===== src/rtl/seg_scan.sv =====
// Six-digit multiplexed 7-segment driver for the clock display: frame snapshots,
// BCD decode with '-' for invalid nibbles, colon-style decimal points and alert blink.
module seg_scan #(
    parameter int SCAN_DIV     = 50000,
    parameter int BLINK_FRAMES = 16
) (
    input  logic       clk,
    input  logic       reset,
    input  logic [7:0] hour,
    input  logic [7:0] minute,
    input  logic [7:0] second,
    input  logic       alert,
    output logic [5:0] an,
    output logic [6:0] seg,
    output logic       dp
);

    localparam int PW = (SCAN_DIV > 1) ? $clog2(SCAN_DIV) : 1;
    localparam int FW = (BLINK_FRAMES > 1) ? $clog2(BLINK_FRAMES) : 1;
    localparam logic [PW-1:0] PRE_LAST = PW'(SCAN_DIV - 1);
    localparam logic [PW-1:0] PRE_ONE  = PW'(1);
    localparam logic [FW-1:0] FRM_LAST = FW'(BLINK_FRAMES - 1);
    localparam logic [FW-1:0] FRM_ONE  = FW'(1);

    logic [PW-1:0] prescaler;
    logic [2:0]    idx;
    logic [FW-1:0] frame_cnt;
    logic          blink_phase;
    logic [7:0]    snap_hour;
    logic [7:0]    snap_minute;
    logic [7:0]    snap_second;
    logic          snap_alert;

    logic          tick;
    logic          frame_wrap;
    logic [3:0]    nibble;
    logic [5:0]    an_nxt;
    logic [6:0]    seg_nxt;
    logic          dp_nxt;

    assign tick       = (prescaler == PRE_LAST);
    assign frame_wrap = tick && (idx == 3'd5);

    always_ff @(posedge clk or negedge reset) begin
        if (!reset) begin
            prescaler   <= '0;
            idx         <= 3'd0;
            frame_cnt   <= '0;
            blink_phase <= 1'b0;
            snap_hour   <= 8'h00;
            snap_minute <= 8'h00;
            snap_second <= 8'h00;
            snap_alert  <= 1'b0;
            an          <= 6'b111111;
            seg         <= 7'b1111111;
            dp          <= 1'b1;
        end else begin
            if (tick) begin
                prescaler <= '0;
                idx       <= (idx == 3'd5) ? 3'd0 : idx + 3'd1;
            end else begin
                prescaler <= prescaler + PRE_ONE;
            end
            // Capture, frame count and blink toggle all land on the same edge,
            // so the next frame starts coherent from its first digit.
            if (frame_wrap) begin
                snap_hour   <= hour;
                snap_minute <= minute;
                snap_second <= second;
                snap_alert  <= alert;
                if (frame_cnt == FRM_LAST) begin
                    frame_cnt   <= '0;
                    blink_phase <= ~blink_phase;
                end else begin
                    frame_cnt <= frame_cnt + FRM_ONE;
                end
            end
            an  <= an_nxt;
            seg <= seg_nxt;
            dp  <= dp_nxt;
        end
    end

    always_comb begin
        nibble  = 4'd0;
        an_nxt  = 6'b111111;
        dp_nxt  = 1'b1;
        seg_nxt = 7'b1111111;
        case (idx)
            3'd0: begin nibble = snap_second[3:0]; an_nxt = 6'b111110; end
            3'd1: begin nibble = snap_second[7:4]; an_nxt = 6'b111101; end
            3'd2: begin nibble = snap_minute[3:0]; an_nxt = 6'b111011; dp_nxt = 1'b0; end
            3'd3: begin nibble = snap_minute[7:4]; an_nxt = 6'b110111; end
            3'd4: begin nibble = snap_hour[3:0];   an_nxt = 6'b101111; dp_nxt = 1'b0; end
            3'd5: begin nibble = snap_hour[7:4];   an_nxt = 6'b011111; end
            default: begin nibble = 4'd0; an_nxt = 6'b111111; end
        endcase
        case (nibble)
            4'd0:    seg_nxt = 7'b0000001;
            4'd1:    seg_nxt = 7'b1001111;
            4'd2:    seg_nxt = 7'b0010010;
            4'd3:    seg_nxt = 7'b0000110;
            4'd4:    seg_nxt = 7'b1001100;
            4'd5:    seg_nxt = 7'b0100100;
            4'd6:    seg_nxt = 7'b0100000;
            4'd7:    seg_nxt = 7'b0001111;
            4'd8:    seg_nxt = 7'b0000000;
            4'd9:    seg_nxt = 7'b0000100;
            default: seg_nxt = 7'b1111110;
        endcase
        if (an_nxt == 6'b111111) begin
            seg_nxt = 7'b1111111;
            dp_nxt  = 1'b1;
        end
        if (snap_alert && blink_phase) begin
            an_nxt  = 6'b111111;
            seg_nxt = 7'b1111111;
            dp_nxt  = 1'b1;
        end
    end

endmodule


===== config.mk =====
export PLATFORM = asap7
export DESIGN_NAME = seg_scan
export DESIGN_NICKNAME = d
export VERILOG_FILES = /design/src/rtl/seg_scan.sv
export SDC_FILE = /design/constraint.sdc
export NUM_CORES = 1
export LEC_CHECK = 0
export ABC_CLOCK_PERIOD_IN_PS = 330
export BUFFER_PORTS_ARGS = -buffer_cell BUFx2_ASAP7_75t_R
export CAP_MARGIN = 10
export CORE_MARGIN = 1
export CORE_UTILIZATION = 55
export CORNER = BC
export DETAILED_ROUTE_END_ITERATION = 6
export PLACE_DENSITY = 0.77
export SLEW_MARGIN = 20
export SYNTH_ARGS = -nofsm -noshare
export SYNTH_HDL_FRONTEND = slang
export SYNTH_SLANG_ARGS = --single-unit

===== constraint.sdc =====
# times in ps, capacitances in fF
create_clock -name clk -period 330 [get_ports clk]
set_input_delay 33 -clock clk [delete_from_list [all_inputs] [get_ports clk]]
set_output_delay 33 -clock clk [all_outputs]
set_load 3 [all_outputs]

===== asap7_excerpts/config.mk =====
# Excerpt of asap7/config.mk
# The design's config.mk overrides what is set with ?=.
export DONT_USE_CELLS          = *x1p*_ASAP7* *xp*_ASAP7*
export DONT_USE_CELLS          += SDF* ICG*
export PLACE_DENSITY ?= 0.60
export MIN_ROUTING_LAYER       ?= M2
export MIN_CLK_ROUTING_LAYER   ?= M4
export MAX_ROUTING_LAYER       ?= M7

===== asap7_excerpts/tech.lef =====
# Excerpt of asap7/lef/asap7_tech_1x_201209.lef
LAYER M2
  TYPE ROUTING ;
  DIRECTION HORIZONTAL ;
  WIDTH 0.018 ;
  PITCH 0.045 0.036 ;
END M2
LAYER M3
  TYPE ROUTING ;
  DIRECTION VERTICAL ;
  PITCH 0.036 ;
  WIDTH 0.018 ;
END M3
LAYER M4
  TYPE ROUTING ;
  DIRECTION HORIZONTAL ;
  PITCH 0.048 ;
  WIDTH 0.024 ;
END M4
LAYER M5
  TYPE ROUTING ;
  DIRECTION VERTICAL ;
  PITCH 0.048 ;
  WIDTH 0.024 ;
END M5
LAYER M6
  TYPE ROUTING ;
  DIRECTION HORIZONTAL ;
  PITCH 0.064 ;
  WIDTH 0.032 ;
END M6
LAYER M7
  TYPE ROUTING ;
  DIRECTION VERTICAL ;
  PITCH 0.064 ;
  WIDTH 0.032 ;
  TYPE ROUTING ;
  DIRECTION VERTICAL ;
END M7
# Excerpt of asap7/lef/asap7sc7p5t_28_R_1x_220121a.lef
SITE asap7sc7p5t
  CLASS CORE ;
  SIZE 0.054 BY 0.270 ;
END asap7sc7p5t

===== asap7_excerpts/setRC.tcl =====
# Excerpt of asap7/setRC.tcl
# kohm/um and fF/um, for estimates until the routed wires are extracted.
set_layer_rc -layer M2 -resistance 4.62311E-02 -capacitance 1.84542E-01
set_layer_rc -layer M3 -resistance 3.63251E-02 -capacitance 1.53955E-01
set_layer_rc -layer M4 -resistance 2.03083E-02 -capacitance 1.89434E-01
set_layer_rc -layer M5 -resistance 1.93005E-02 -capacitance 1.71593E-01
set_layer_rc -layer M6 -resistance 1.18619E-02 -capacitance 1.76146E-01
set_layer_rc -layer M7 -resistance 1.25311E-02 -capacitance 1.47030E-01
set_wire_rc -signal -resistance 3.23151E-02 -capacitance 1.73323E-01
set_wire_rc -clock -resistance 5.13971E-02 -capacitance 1.44549E-01

===== asap7_excerpts/cells.lib =====
/* Parts of the Liberty data used for synthesis and timing (excerpt, values as in the source). It
   holds, for a selection of cell families, the type with the most total area after synthesis (run
   1). It also covers part of the worst setup path after layout (run 1). Some of that path's arcs
   have their delay table, in full. Where several tables fit an arc's edges, the slowest sets its
   delay; tables that set no delay on this path are left out. The other tables are samples, cut to
   their first index points. Units and nominal conditions, the same in each file, are given once.
   Other cells, attributes and tables are omitted. */
/* asap7/lib/NLDM/asap7sc7p5t_OA_RVT_FF_nldm_211120.lib.gz */
library (asap7sc7p5t_OA_RVT_FF_nldm_211120) {
  delay_model : table_lookup;
  capacitive_load_unit (1,ff);
  leakage_power_unit : "1pW";
  time_unit : "1ps";
  voltage_unit : "1V";
  nom_temperature : 0;
  nom_voltage : 0.77;
  operating_conditions (PVT_0P77V_0C) {
    process : 1;
    temperature : 0;
    voltage : 0.77;
  }
  lu_table_template (delay_template_7x7_x1) {
    variable_1 : input_net_transition;
    variable_2 : total_output_net_capacitance;
  }
  cell (OA21x2_ASAP7_75t_R) {
    area : 0.10206;
    leakage_power () {
      value : 118.393;
    }
    pin (Y) {
      direction : output;
      function : "(A1 * B) + (A2 * B)";
      max_capacitance : 92.16;
      timing () {
        related_pin : "B";
        timing_sense : positive_unate;
        timing_type : combinational;
        when : "(A1 * !A2)";
        cell_rise (delay_template_7x7_x1) {
          index_1 ("5, 10, 20, 40, 80, 160, 320");
          index_2 ("1.44, 2.88, 5.76, 11.52, 23.04, 46.08, 92.16");
          values ( \
            "16.2206, 18.7715, 23.1502, 31.1067, 46.4611, 76.8978, 137.659", \
            "17.1387, 19.688, 24.067, 32.0298, 47.3849, 77.8255, 138.587", \
            "18.9316, 21.4773, 25.8598, 33.8223, 49.1643, 79.6105, 140.368", \
            "21.713, 24.3251, 28.7729, 36.8195, 52.1936, 82.6403, 143.418", \
            "25.7161, 28.3808, 32.8934, 40.9589, 56.4464, 86.9932, 147.727", \
            "31.0501, 33.8855, 38.5195, 46.6284, 62.1785, 92.6434, 153.608", \
            "37.5161, 40.666, 45.6937, 54.1401, 69.7116, 100.244, 161.192" \
          );
        }
      }
    }
    pin (A1) {
      direction : input;
      capacitance : 0.618357;
    }
    pin (A2) {
      direction : input;
      capacitance : 0.64849;
    }
    pin (B) {
      direction : input;
      capacitance : 0.636321;
    }
  }
}
/* asap7/lib/NLDM/asap7sc7p5t_SIMPLE_RVT_FF_nldm_211120.lib.gz */
library (asap7sc7p5t_SIMPLE_RVT_FF_nldm_250407) {
  lu_table_template (delay_template_7x7) {
    variable_1 : input_net_transition;
    variable_2 : total_output_net_capacitance;
  }
  cell (NAND2x1_ASAP7_75t_R) {
    area : 0.08748;
    cell_leakage_power : 73.0228;
    leakage_power () {
      value : 73.0228;
    }
    pin (Y) {
      direction : output;
      function : "(!A) + (!B)";
      max_capacitance : 46.08;
      timing () {
        related_pin : "B";
        timing_sense : negative_unate;
        timing_type : combinational;
        cell_rise (delay_template_7x7) {
          index_1 ("5, 10, 20, 40, 80, 160, 320");
          index_2 ("0.72, 1.44, 2.88, 5.76, 11.52, 23.04, 46.08");
          values ( \
            "6.22961, 8.31209, 12.2772, 19.9626, 35.14, 65.3641, 125.764", \
            "7.80387, 9.91639, 13.8902, 21.6295, 36.8554, 67.1283, 127.512", \
            "10.0462, 12.84, 17.2648, 25.0184, 40.2995, 70.6058, 131.058", \
            "13.3297, 16.99, 22.7989, 31.8865, 47.2529, 77.6117, 138.115", \
            "18.2496, 23.0692, 30.6842, 42.7136, 61.0688, 91.7357, 152.261", \
            "25.8527, 32.0535, 42.1948, 58.0262, 82.2779, 119.461, 180.477", \
            "38.1517, 46.3585, 59.5284, 80.5217, 112.785, 161.697, 236.168" \
          );
        }
      }
    }
    pin (A) {
      direction : input;
      capacitance : 1.07898;
    }
    pin (B) {
      direction : input;
      capacitance : 1.08055;
    }
  }
  cell (OR4x2_ASAP7_75t_R) {
    area : 0.11664;
    pin (Y) {
      direction : output;
      function : "(A) + (B) + (C) + (D)";
      max_capacitance : 92.16;
      timing () {
        related_pin : "D";
        timing_sense : positive_unate;
        timing_type : combinational;
        cell_fall (delay_template_7x7) {
          index_1 ("5, 10, 20, 40, 80, 160, 320");
          index_2 ("1.44, 2.88, 5.76, 11.52, 23.04, 46.08, 92.16");
          values ( \
            "31.6042, 34.883, 40.1276, 48.715, 63.5289, 91.0191, 144.699", \
            "32.4115, 35.6892, 40.9294, 49.5161, 64.3388, 91.8198, 145.517", \
            "33.878, 37.1541, 42.398, 50.9912, 65.8296, 93.2851, 147.001", \
            "36.5125, 39.7872, 45.0362, 53.6431, 68.4778, 95.9595, 149.639", \
            "40.348, 43.728, 49.1391, 57.9138, 72.9152, 100.441, 154.157", \
            "46.912, 50.4229, 55.989, 64.9699, 80.2001, 108.002, 161.838", \
            "59.0881, 62.8772, 68.7907, 78.2543, 93.878, 121.819, 175.719" \
          );
        }
      }
    }
    pin (A) {
      direction : input;
      capacitance : 0.656953;
    }
    pin (B) {
      direction : input;
      capacitance : 0.61397;
    }
    pin (C) {
      direction : input;
      capacitance : 0.611683;
    }
    pin (D) {
      direction : input;
      capacitance : 0.629715;
    }
  }
}
/* asap7/lib/NLDM/asap7sc7p5t_SEQ_RVT_FF_nldm_220123.lib */
library (asap7sc7p5t_SEQ_RVT_FF_nldm_220123) {
  power_lut_template (passive_power_template_7x1) {
    variable_1 : input_transition_time;
  }
  cell (DFFASRHQNx1_ASAP7_75t_R) {
    area : 0.37908;
    leakage_power () {
      value : 190.671;
    }
    pin (QN) {
      direction : output;
      function : "IQN";
      max_capacitance : 46.08;
    }
    pin (CLK) {
      direction : input;
      capacitance : 0.503152;
      internal_power () {
        when : "(!D * !RESETN * !SETN * !QN)";
        rise_power (passive_power_template_7x1) {
          index_1 ("5, 10, 20");
          values ( \
            "0.3345, 0.32966, 0.324972" \
          );
        }
      }
    }
    pin (D) {
      direction : input;
      capacitance : 0.623429;
    }
    pin (RESETN) {
      direction : input;
      capacitance : 0.802909;
    }
    pin (SETN) {
      direction : input;
      capacitance : 1.16446;
    }
    ff (IQN,IQNN) {
      clear : "!SETN";
      clocked_on : "CLK";
      next_state : "!D";
      preset : "!RESETN";
    }
  }
}

== Use of the excerpt's cells after synthesis (run 1) ==
{| class="wikitable"
|+ Cells by type
! library cell !! number !! total area (um^2)
|-
| DFFASRHQNx1 || 63 || 23.882
|-
| NAND2x1 || 38 || 3.324
|-
| OA21x2 || 25 || 2.552
|-
| OR4x2 || 1 || 0.117
|-
| types not in the excerpt (27) || 155 || 14.726
|-
| total || 282 || 44.600
|}

== Worst setup path after layout (run 1), arc by arc ==
With extracted wires. A load is pins plus wire; the timer also models wire resistance, so a delay can differ from the table's value at that load.

* Kind: register to register
* Clock arrival at the launching flip-flop: 45.0 ps

{| class="wikitable"
|+ Arcs
! library cell !! timing arc !! transitions !! wire delay to the input (ps) !! slew at the input (ps) !! output load (fF) !! cell delay (ps) !! output arrival (ps)
|-
| DFFASRHQNx1 || CLK to QN || rise to fall || 0.0 || 23.5 || 4.76 || 57.9 || 102.9
|-
| OR4x2 || D to Y || fall to fall || 0.4 || 38.1 || 5.26 || 43.5 || 146.8
|-
| OR4x1 || A to Y || fall to fall || 0.7 || 23.3 || 8.67 || 48.5 || 196.0
|-
| OR3x1 || C to Y || fall to fall || 0.8 || 51.1 || 3.48 || 34.5 || 231.3
|-
| BUFx6f || A to Y || fall to fall || 0.3 || 23.3 || 51.37 || 25.3 || 256.9
|-
| NAND2x1 || B to Y || fall to rise || 30.0 || 102.5 || 0.91 || 21.8 || 308.7
|-
| OA21x2 || B to Y || rise to rise || 0.1 || 23.9 || 0.71 || 18.2 || 327.0
|}

* Arrival time: 327.1 ps
* Data required time: 362.8 ps
* Path slack: 35.7 ps

==> run summary, run 1 <==
=====================================================================================
Static Leak                                                                 0.0278 uW
Clock share of power                                                            0.501
Final hold violations                                                               0
Unrepaired setup endpoints after global routing                                 false
Pre-CTS setup slack                                                           64.0 ps
Most frequent standard cell in the layout excluding fill and tap cells          BUFx2
Detailed-routing wirelength on M2                                              290 um
Post-CTS sizing                                                                     0
Actual transition at the worst max-transition pin                              172 ps
Half-perimeter wire length after placement                                     509 um
Kind of critical path                                                      reg -> reg
1st-iter DRT viols                                                                104
Tightest Hold Check Type                                                    in -> reg
Placed standard-cell area                                                  51.6 sq um
Number of buffers between clock root and the deepest sink                           2
Clock transition at the registers of the reported paths                         24 ps
Worst reg2reg setup slack                                                       36 ps
Number of nets still failing antenna checks after routing                           0
Average cell area after synthesis                                         0.158 sq um
Power per unit of standard cell area                                     7080 nW/um^2
Rel. slew slack                                                                 0.462
VDD IR max                                                                    1.91 mV
Cell area after layout                                                     55.0 sq um
Number of cell rows                                                                33
Ordered cell list for the critical path                                  OR4x2, OR4x1, OR3x1, BUFx6f, NAND2x1, OA21x2
Arrival time at the worst endpoint                                             327 ps
Total inserted antenna cells                                                        0
Nature of the critical path startpoint                                      flip-flop
Sequential share of power                                                       0.432
Layout Area Growth over Synthesis                                               23.3%
Post-CTS setup buffer count                                                         0
CP Data Required Time                                                          363 ps
Total power                                                                    389 uW
Timing-limited maximum frequency                                             3400 MHz
Depth of the worst register-to-register path                                        6
Cell at the root of the clock tree                                              BUFx2
TritonCTS clock tree                                                            built
Clock latency of the later-clocked register in the worst-skew pair              45 ps
WL per Instance                                                               1.52 um
Final-stage net count                                                             440
Critical path's top delay family                                         simple AND/OR/NAND/NOR gates
Setup violation total in the final timing report                                    0
Number of buffers created by CTS                                                    9
Cell accounting for the most synthesized area                             DFFASRHQNx1
Worst-case setup margin in the final layout                                   35.7 ps
Wire length of the first global-routing pass                                  1270 um
Routed via count divided by cell count                                           6.18
Slowest stage cell, crit path                                             DFFASRHQNx1
Die area                                                                    121 sq um
CTS HTree Levels                                                                    3
Post-CTS Hold Fix Bufs                                                             25
Total congestion overflow                                                           0
Launch point of the worst hold path                                         minute[2]
Router iterations before antenna repair                                             2
Total length of routed M3 wires                                                345 um
Logic gate share of total power                                                 0.067
Final Wtd Congestion                                                            0.525
Count of input and output buffers                                                  40
Sw frac                                                                         0.300
Max-slew violation count                                                            0
Count of buffering cells on the critical path with inverters included               1
Min-Delay Path Depth                                                                3
Hold worst-path end                                                      snap_minute[2]
Unique cell type count in the Yosys netlist                                        31
Die height                                                                    11.0 um
Result of the run                                                        finished clean
Maximum number of pins on one net before global-route repair                       53
Fraction of the yosys area taken by sequential cells                            0.535
Maximum fanout along the worst path                                                52
Highest-count cells in the layout ignoring fill and taps                 BUFx2, DFFASRHQNx1, TIEHIx1
Number of fillers in the final layout                                             402
DRC                                                                                 0
Startpoint of the worst-slack reg-to-reg timing path                     prescaler[0]
Total detailed-routing wirelength                                              733 um
M4 wire length                                                                  73 um
Tcrit/Tclk final                                                                0.892
Crit end category                                                           flip-flop
Core area                                                                  79.9 sq um
Internal power consumption                                                     272 uW
Vias after detailed routing                                                      2984
Switching power                                                                117 uW
Max-capacitance violation count                                                     0
Top post-synthesis cells by area                                         DFFASRHQNx1, NAND2x1, OA21x2, OR3x1, XOR2x2
Starting density of the core                                                    0.558
Worst-case clock skew                                                         3.95 ps
Post-route setup TNS                                                             0 ps
Yosys top cell area share                                                       0.535
Vias in the first global route                                                   2813
Number of warning messages in the yosys log                                         1
Share of layout cells above drive strength 1                                    0.355
Total number of clock tree sinks                                                   63
Shortest period the worst path allows                                          294 ps
Synth Cell Area                                                            44.6 sq um
Endpoint of the worst register-to-register path                          snap_hour[0]
Total routing resource utilization after global routing                        0.0797
Horizontal extent of the die                                                  11.0 um
Flops & latches, synth                                                             63
Worst path max stage delay                                                      58 ps
Post-synthesis cell count                                                         282
Number of top-level pins                                                           41
=====================================================================================
state kept, by name (all words and copies together), names as in the netlist:
register,flops
prescaler,16
snap_hour,8
snap_minute,8
snap_second,8
seg,7
an,6
frame_cnt,4
idx,3
blink_phase,1
dp,1
snap_alert,1
cell type report:
class	instances	area, sq um	share of cell area
Clock buffer	13	1.36	0.0247
Clock inverter	2	0.160	0.00292
Inverter	21	0.919	0.0167
Multi-Input combinational cell	185	18.7	0.341
Sequential cell	63	23.9	0.434
Tap cell	66	1.92	0.0350
Tie cell	63	2.76	0.0501
Timing Repair Buffer	70	5.23	0.0952
power by group through the flow:
stage	combinational [uW]	sequential (uW)	clock [uW]
after global placement	19.4	174	0
after CTS	25.9	168	196
after floorplan	6.15	174	0
final	26.1	168	195
after global routing	27.9	168	206
after detailed placement	19.5	174	0
worst register-to-register path, stage delays in order (launching register included):
cell         delay, ps
DFFASRHQNx1         58
OR4x2               44
OR4x1               49
OR3x1               35
BUFx6f              26
NAND2x1             52
OA21x2              18
layer usage:
| layer | GRT usage | share of wire |
|---|---|---|
| M2 | 0.184 | 0.40 |
| M3 | 0.151 | 0.47 |
| M4 | 0.0278 | 0.10 |
| M5 | 0.0319 | 0.033 |
| M6 | 0 | 0 |
| M7 | 0 | 0 |
metrics by stage:
step           hold WS (ps)  instances  utilization
4_1_cts                9.96        483        0.688
3_5_place_dp           45.9        443        0.647
5_1_grt                7.50        483        0.688
2_1_floorplan          7.21        344            -
6_report               11.3        483        0.688
3_3_place_gp           44.5        443        0.647
synthesized netlist by cell type:
| cell type | number |
|---|---|
| INVx1 | 21 |
| OAI21x1 | 10 |
| AND3x1 | 11 |
| XOR2x2 | 9 |
| NAND3x1 | 1 |
| TIEHIx1 | 1 |
| OR3x1 | 24 |
| AO31x2 | 1 |
| OR5x1 | 1 |
| AOI211x1 | 1 |
| AOI21x1 | 2 |
| BUFx2 | 7 |
| BUFx3 | 4 |
| OA22x2 | 3 |
| OR2x2 | 8 |
| XNOR2x2 | 2 |
| OA222x2 | 1 |
| AND4x1 | 4 |
| AND2x2 | 12 |
| NOR2x1 | 5 |
| AOI22x1 | 2 |
| OAI22x1 | 1 |
| OR4x2 | 1 |
| OA33x2 | 1 |
| NAND2x1 | 38 |
| DFFASRHQNx1 | 63 |
| OA21x2 | 25 |
| BUFx6f | 1 |
| OR4x1 | 7 |
| AO32x1 | 1 |
| AO21x1 | 14 |
worst max-delay path by stage:
stage	end	from	cells after the start	slack [ps]
after floorplan	blink_phase	prescaler[0]	7	80
after global placement	snap_second[2]	prescaler[0]	6	68
after detailed placement	snap_second[2]	prescaler[0]	6	64
after CTS	snap_second[4]	prescaler[0]	6	59
after global routing	snap_alert	prescaler[0]	6	49
final	snap_hour[0]	prescaler[0]	6	36
kinds of logic after synthesis:
logic type,after synthesis,synth area share
other,1,0.000981
and+or+nand+nor,112,0.226
DFF,63,0.535
buffers and inverters,33,0.0432
AOI/OAI and AO/OA,62,0.155
xor gates and xnor gates,11,0.0396
No activity file was read; power rests on OpenSTA's default activity.
==> run 2, diff against run 1 <==
Settings changed: CORE_UTILIZATION 55 to 40, PLACE_DENSITY 0.77 to not set, SETUP_SLACK_MARGIN set to 50.0.
==> run 2 against run 1 <==
  * Worst hold slack got worse by 2.2 ps
  * Highest routed layer unchanged
  * Final cell count increased by 2.5%
  * Sequential power about the same
  * Combinational power about the same
  * Sequential cell count unchanged
  * Critical path depth unchanged
  * Critical path type unchanged
  * Global-route usage decreased by 1.6 points
==> run summary, run 2 (same netlist as run 1, synthesis figures left out) <==
=====================================================================================
Max-slew violation count                                                            0   unchanged
Tightest Hold Check Type                                                  in -> async   was in -> reg
Ordered cell list for the critical path                                  INVx1, NAND2x1, OR3x1, BUFx3, NAND2x1, OA21x2   was OR4x2, OR4x1, OR3x1, BUFx6f, NAND2x1, OA21x2
Number of buffers created by CTS                                                    9   unchanged
Count of input and output buffers                                                  40   unchanged
Final-stage net count                                                             441   was 440
Slowest stage cell, crit path                                             DFFASRHQNx1   unchanged
Half-perimeter wire length after placement                                     557 um   was 509 um
GRT M4 Usage                                                                   0.0293   was 0.0278
Total power                                                                    409 uW   was 389 uW
Number of buffers between clock root and the deepest sink                           2   unchanged
Horizontal extent of the die                                                  12.6 um   was 11.0 um
GR M3 Demand/Resource                                                           0.114   was 0.151
WL per Instance                                                               1.55 um   was 1.52 um
Kind of critical path                                                      reg -> reg   unchanged
Nature of the critical path startpoint                                      flip-flop   unchanged
Number of cell rows                                                                38   was 33
Tcrit/Tclk final                                                                0.796   was 0.892
Number of nets still failing antenna checks after routing                           0   unchanged
Total routing resource utilization after global routing                        0.0633   was 0.0797
Highest-count cells in the layout ignoring fill and taps                 BUFx2, DFFASRHQNx1, TIEHIx1   unchanged
Shortest period the worst path allows                                          263 ps   was 294 ps
Final Wtd Congestion                                                            0.521   was 0.525
Final hold violations                                                               0   unchanged
Worst path max stage delay                                                      69 ps   was 58 ps
Router iterations before antenna repair                                             3   was 2
Max-capacitance violation count                                                     0   unchanged
Static Leak                                                                 0.0279 uW   was 0.0278 uW
Setup violation total in the final timing report                                    0   unchanged
Starting density of the core                                                    0.413   was 0.558
1st-iter DRT viols                                                                 88   was 104
Arrival time at the worst endpoint                                             295 ps   was 327 ps
Clock transition at the registers of the reported paths                         23 ps   was 24 ps
Count of buffering cells on the critical path with inverters included               2   was 1
Register with the most flip-flops                                           prescaler   unchanged
Actual transition at the worst max-transition pin                              151 ps   was 172 ps
Rel. slew slack                                                                 0.527   was 0.462
Vias after detailed routing                                                      2920   was 2984
Wire length of the first global-routing pass                                  1300 um   was 1270 um
Number of fillers in the final layout                                             573   was 402
Vias in the first global route                                                   2751   was 2813
VDD IR max                                                                    3.34 mV   was 1.91 mV
Number of top-level pins                                                           41   unchanged
Clock latency of the later-clocked register in the worst-skew pair              45 ps   about the same
Total inserted antenna cells                                                        0   unchanged
Crit end category                                                           flip-flop   unchanged
Maximum number of pins on one net before global-route repair                       41   was 53
Maximum fanout along the worst path                                                36   was 52
Total number of clock tree sinks                                                   63   unchanged
Die height                                                                    12.6 um   was 11.0 um
Total detailed-routing wirelength                                              769 um   was 733 um
Grt peak-use layer                                                                 M2   unchanged
Routed via count divided by cell count                                           5.90   was 6.18
Worst path most repeated cell                                                 NAND2x1
Most frequent standard cell in the layout excluding fill and tap cells          BUFx2   unchanged
Cell at the root of the clock tree                                              BUFx2   unchanged
Power per unit of standard cell area                                     7370 nW/um^2   was 7080 nW/um^2
Placed standard-cell area                                                  52.0 sq um   was 51.6 sq um
Total congestion overflow                                                           0   unchanged
Worst-case clock skew                                                         3.66 ps   was 3.95 ps
Hold Slack                                                                    9.06 ps   was 11.3 ps
Post-route setup TNS                                                             0 ps   unchanged
Critical path's top delay family                                         buffers and inverters   was simple AND/OR/NAND/NOR gates
Result of the run                                                        finished clean   unchanged
Unrepaired setup endpoints after global routing                                 false   unchanged
Pre-CTS setup slack                                                           74.3 ps   was 64.0 ps
Die area                                                                    158 sq um   was 121 sq um
Worst-case setup margin in the final layout                                   67.4 ps   was 35.7 ps
Largest register FFs                                                               16   unchanged
Share of layout cells above drive strength 1                                    0.358   was 0.355
TritonCTS clock tree                                                            built   unchanged
Timing-limited maximum frequency                                             3810 MHz   was 3400 MHz
Layout Area Growth over Synthesis                                               24.4%   was 23.3%
DRC                                                                                 0   unchanged
Core area                                                                   108 sq um   was 79.9 sq um
Cell area after layout                                                     55.5 sq um   was 55.0 sq um
CTS HTree Levels                                                                    3   unchanged
M2 layer usage reported by global route                                         0.148   was 0.184
CP Data Required Time                                                          362 ps   was 363 ps
=====================================================================================
[run 2: cell count changes in the layout (fill, tap and decap cells not counted), sizes merged]
cell / change
BUF: +3
INV: -1
[run 2: what timing repair did]
action | 4_1_cts | 5_1_grt
hold buffers | 25 | 0
hold endpoints to repair | 25 | 0
setup buffers | 0 | 0
gates resized for setup | 0 | 0
[run 2: worst register-to-register path, delay by kind of cell (launching register included)]
family	cells	stage delay, ps
buf+inv	2	86
simple gates	3	78
flops	1	69
compound gates	1	18
[run 2: path summary, 6_finish.rpt]
check	from	end	slack, ps	cells after the start
max	idx[2]	snap_second[3]	67	6
min	reset	snap_minute[4]	9	1
max reg2reg	idx[2]	snap_second[3]	67	6
min reg2reg	prescaler[0]	prescaler[0]	43	0
max in group asynchronous	reset	prescaler[3]	238	2
min in group clk	second[7]	snap_second[7]	11	3
[run 2: power by group]
group | switching, uW | leakage (uW) | internal, uW
registers | 0 | 0.00658 | 168
clock network | 101 | 0.00130 | 113
logic | 15.4 | 0.0201 | 10.5
total | 117 | 0.0279 | 292
[run 2: area by class of cell]
cell class                      instances  area, sq um  share of cell area
Clock buffer                           15         1.62              0.0292
Clock inverter                          1       0.0875             0.00158
Inverter                               21        0.919              0.0166
Multi-Input combinational cell        185         18.7               0.338
Sequential cell                        63         23.9               0.430
Tap cell                               76         2.22              0.0399
Tie cell                               63         2.76              0.0497
Timing Repair Buffer                   71         5.26              0.0949
[run 2: layer usage]
metal	share of wire	up-vias	wire length (um)
M3	0.47	131	359
M6	0	0	0
M5	0.034	0	26
M7	0	-	0
M1	-	1157	-
M4	0.082	24	63
M2	0.42	1608	320
[run 2: stage by stage]
| step | cells | utilization |
|---|---|---|
| floorplan | 344 | - |
| global placement | 454 | 0.481 |
| detailed placement | 454 | 0.481 |
| CTS | 495 | 0.514 |
| global route | 495 | 0.514 |
| finish | 495 | 0.514 |
==> run 3, diff against run 2 <==
Settings changed: ABC_CLOCK_PERIOD_IN_PS 330 to 250.
Clock period 330 ps to 250 ps, I/O delays scaled along.
==> run 3 against run 2 <==
  * Clock power rose by 34%
  * Routed wire length rose by 7.2%
  * Clock-buffer cell count down 2
  * Total power increased by 35%
  * Clock skew increased by 0.18 ps
  * Sequential cell count did not move
  * First-iteration DRC count down 22%
  * Non-clock buffer count is 67 higher
  * Critical path type unchanged
  * Largest power group unchanged
==> run summary, run 3 (same netlist as run 1, synthesis figures left out) <==
=====================================================================================
Result of the run                                                        finished clean   unchanged
Clock share of power                                                            0.522   was 0.525
Count of input and output buffers                                                  40   unchanged
Worst reg2reg setup slack                                                       28 ps   was 67 ps
Worst setup path startpoint                                              prescaler[3]   was idx[2]
Router iterations before antenna repair                                             3   unchanged
Total number of cells along the worst setup path                                    6   unchanged
Termination of the worst setup path                                      snap_minute[2]   was snap_second[3]
Layout Area Growth over Synthesis                                               41.5%   was 24.4%
Worst-case setup margin in the final layout                                   27.6 ps   was 67.4 ps
Switching power                                                                165 uW   was 117 uW
Largest register FFs                                                               16   unchanged
Setup violation total in the final timing report                                    0   unchanged
VDD IR max                                                                    3.70 mV   was 3.34 mV
Nature of the critical path startpoint                                      flip-flop   unchanged
Cell area after layout                                                     63.1 sq um   was 55.5 sq um
Die height                                                                    12.6 um   unchanged
Final hold violations                                                               0   unchanged
Total inserted antenna cells                                                        0   unchanged
TritonCTS clock tree                                                            built   unchanged
Die area                                                                    158 sq um   unchanged
Power per unit of standard cell area                                     8720 nW/um^2   was 7370 nW/um^2
Tightest Hold Check Type                                                  in -> async   unchanged
Vias after detailed routing                                                      3248   was 2920
Half-perimeter wire length after placement                                     568 um   was 557 um
Static Leak                                                                 0.0390 uW   was 0.0279 uW
Final-stage net count                                                             508   was 441
Timing-limited maximum frequency                                             4500 MHz   was 3810 MHz
Number of nets still failing antenna checks after routing                           0   unchanged
Startpoint of the worst-slack reg-to-reg timing path                     prescaler[3]   was idx[2]
Cell at the root of the clock tree                                              BUFx2   unchanged
Maximum number of pins on one net before global-route repair                       37   was 41
Share of layout cells above drive strength 1                                    0.496   was 0.358
CTS HTree Levels                                                                    3   unchanged
CP Data Required Time                                                          283 ps   was 362 ps
Actual transition at the worst max-transition pin                              158 ps   was 151 ps
Sequential share of power                                                       0.403   was 0.411
Worst path max stage delay                                                      48 ps   was 69 ps
Number of top-level pins                                                           41   unchanged
WL per Instance                                                               1.47 um   was 1.55 um
Maximum fanout along the worst path                                                27   was 36
Tcrit/Tclk final                                                                0.890   was 0.796
Clock transition at the registers of the reported paths                         24 ps   was 23 ps
Ordered cell list for the critical path                                  OR4x2, OR4x1, OR3x2, BUFx10, NAND2x1, OA21x2   was INVx1, NAND2x1, OR3x1, BUFx3, NAND2x1, OA21x2
Register with the most flip-flops                                           prescaler   unchanged
Depth of the worst register-to-register path                                        6   unchanged
Core area                                                                   108 sq um   unchanged
Arrival time at the worst endpoint                                             255 ps   was 295 ps
Total congestion overflow                                                           0   unchanged
Total detailed-routing wirelength                                              824 um   was 769 um
Total routing resource utilization after global routing                        0.0662   was 0.0633
Post-route setup TNS                                                             0 ps   unchanged
Sw frac                                                                         0.299   was 0.286
Wire length of the first global-routing pass                                  1380 um   was 1300 um
Logic gate share of total power                                                 0.074   was 0.063
Worst-case clock skew                                                         3.85 ps   was 3.66 ps
Critical path's top delay family                                         simple AND/OR/NAND/NOR gates   was buffers and inverters
Vias in the first global route                                                   3051   was 2751
Internal power consumption                                                     386 uW   was 292 uW
Most frequent standard cell in the layout excluding fill and tap cells          BUFx2   unchanged
Number of buffers created by CTS                                                    9   unchanged
Max-capacitance violation count                                                     0   unchanged
Kind of critical path                                                      reg -> reg   unchanged
Final Wtd Congestion                                                            0.538   was 0.521
Unrepaired setup endpoints after global routing                                  true   was false
Horizontal extent of the die                                                  12.6 um   unchanged
Slowest stage cell, crit path                                             DFFASRHQNx1   unchanged
Routed via count divided by cell count                                           5.78   was 5.90
DRC                                                                                 0   unchanged
Total number of clock tree sinks                                                   63   unchanged
Number of buffers between clock root and the deepest sink                           2   unchanged
Shortest period the worst path allows                                          222 ps   was 263 ps
Max-slew violation count                                                            0   unchanged
Placed standard-cell area                                                  53.0 sq um   was 52.0 sq um
Clock latency of the later-clocked register in the worst-skew pair              45 ps   about the same
Pre-CTS setup slack                                                           19.2 ps   was 74.3 ps
1st-iter DRT viols                                                                 69   was 88
Count of buffering cells on the critical path with inverters included               1   was 2
Rel. slew slack                                                                 0.505   was 0.527
Endpoint of the worst register-to-register path                          snap_minute[2]   was snap_second[3]
Number of cell rows                                                                38   unchanged
Highest-count cells in the layout ignoring fill and taps                 BUFx2, DFFASRHQNx1, TIEHIx1   unchanged
Starting density of the core                                                    0.413   unchanged
Crit end category                                                           flip-flop   unchanged
=====================================================================================
==> run 3: area by class of cell <==
class,count,area [sq um]
clock buffers,13,1.47
well taps,76,2.22
fillers,574,44.9
clock inverters,3,0.262
tie cells,63,2.76
repair buffers,138,11.5
flip-flops and latches,63,23.9
multi-input cells,185,20.1
inverters,21,0.962
==> run 3: worst min-delay path by stage <==
stage,startpoint,end,slack (ps),cells after the start
final,reset,snap_second[1],1,2
after global routing,hour[2],snap_hour[2],0.006,3
after CTS,second[4],snap_second[4],2,3
after detailed placement,second[4],snap_second[4],41,2
after global placement,second[4],snap_second[4],41,2
after floorplan,reset,an[0],-0.8,0
==> run 3: layer usage <==
| layer | vias up | global-route usage | wire [um] |
|---|---|---|---|
| M3 | 132 | 0.120 | 385 |
| M6 | 0 | 0 | 0 |
| M4 | 21 | 0.0229 | 65 |
| M5 | 0 | 0.0270 | 25 |
| M2 | 1805 | 0.159 | 348 |
| M7 | - | 0 | 0 |
| M1 | 1290 | - | - |
==> run 3: repair_timing <==
| item | CTS | global route |
|---|---|---|
| pin swaps | 20 | 10 |
| setup buffers | 27 | 13 |
| hold endpoints to repair | 28 | 16 |
| cloned | 1 | 0 |
| hold buffers | 26 | 16 |
| setup endpoints to repair | 40 | 42 |
| resized for setup | 30 | 3 |
==> run 3: through the flow <==
step           instances  utilization  total power [uW]  hold WS (ps)
2_1_floorplan        344            -               238        -0.792
3_3_place_gp         463        0.490               256          41.4
3_5_place_dp         463        0.490               256          41.4
4_1_cts              533        0.562               548          1.59
5_1_grt              562        0.584               570       0.00582
6_report             562        0.584               550          1.01
==> run 3: worst register-to-register path, stage by stage, from the launching register on <==
cell and delay (ps):
DFFASRHQNx1 48, OR4x2 37, OR4x1 29, OR3x2 35, BUFx10 28, NAND2x1 18
OA21x2 17
==> run 3: power by group through the flow <==
stage          Sequential, uW  Combinational, uW  Clock [uW]
5_1_grt                   222               43.9         304
6_report                  222               41.0         288
3_3_place_gp              230               26.4           0
2_1_floorplan             230               8.12           0
4_1_cts                   222               35.2         291
3_5_place_dp              230               26.4           0
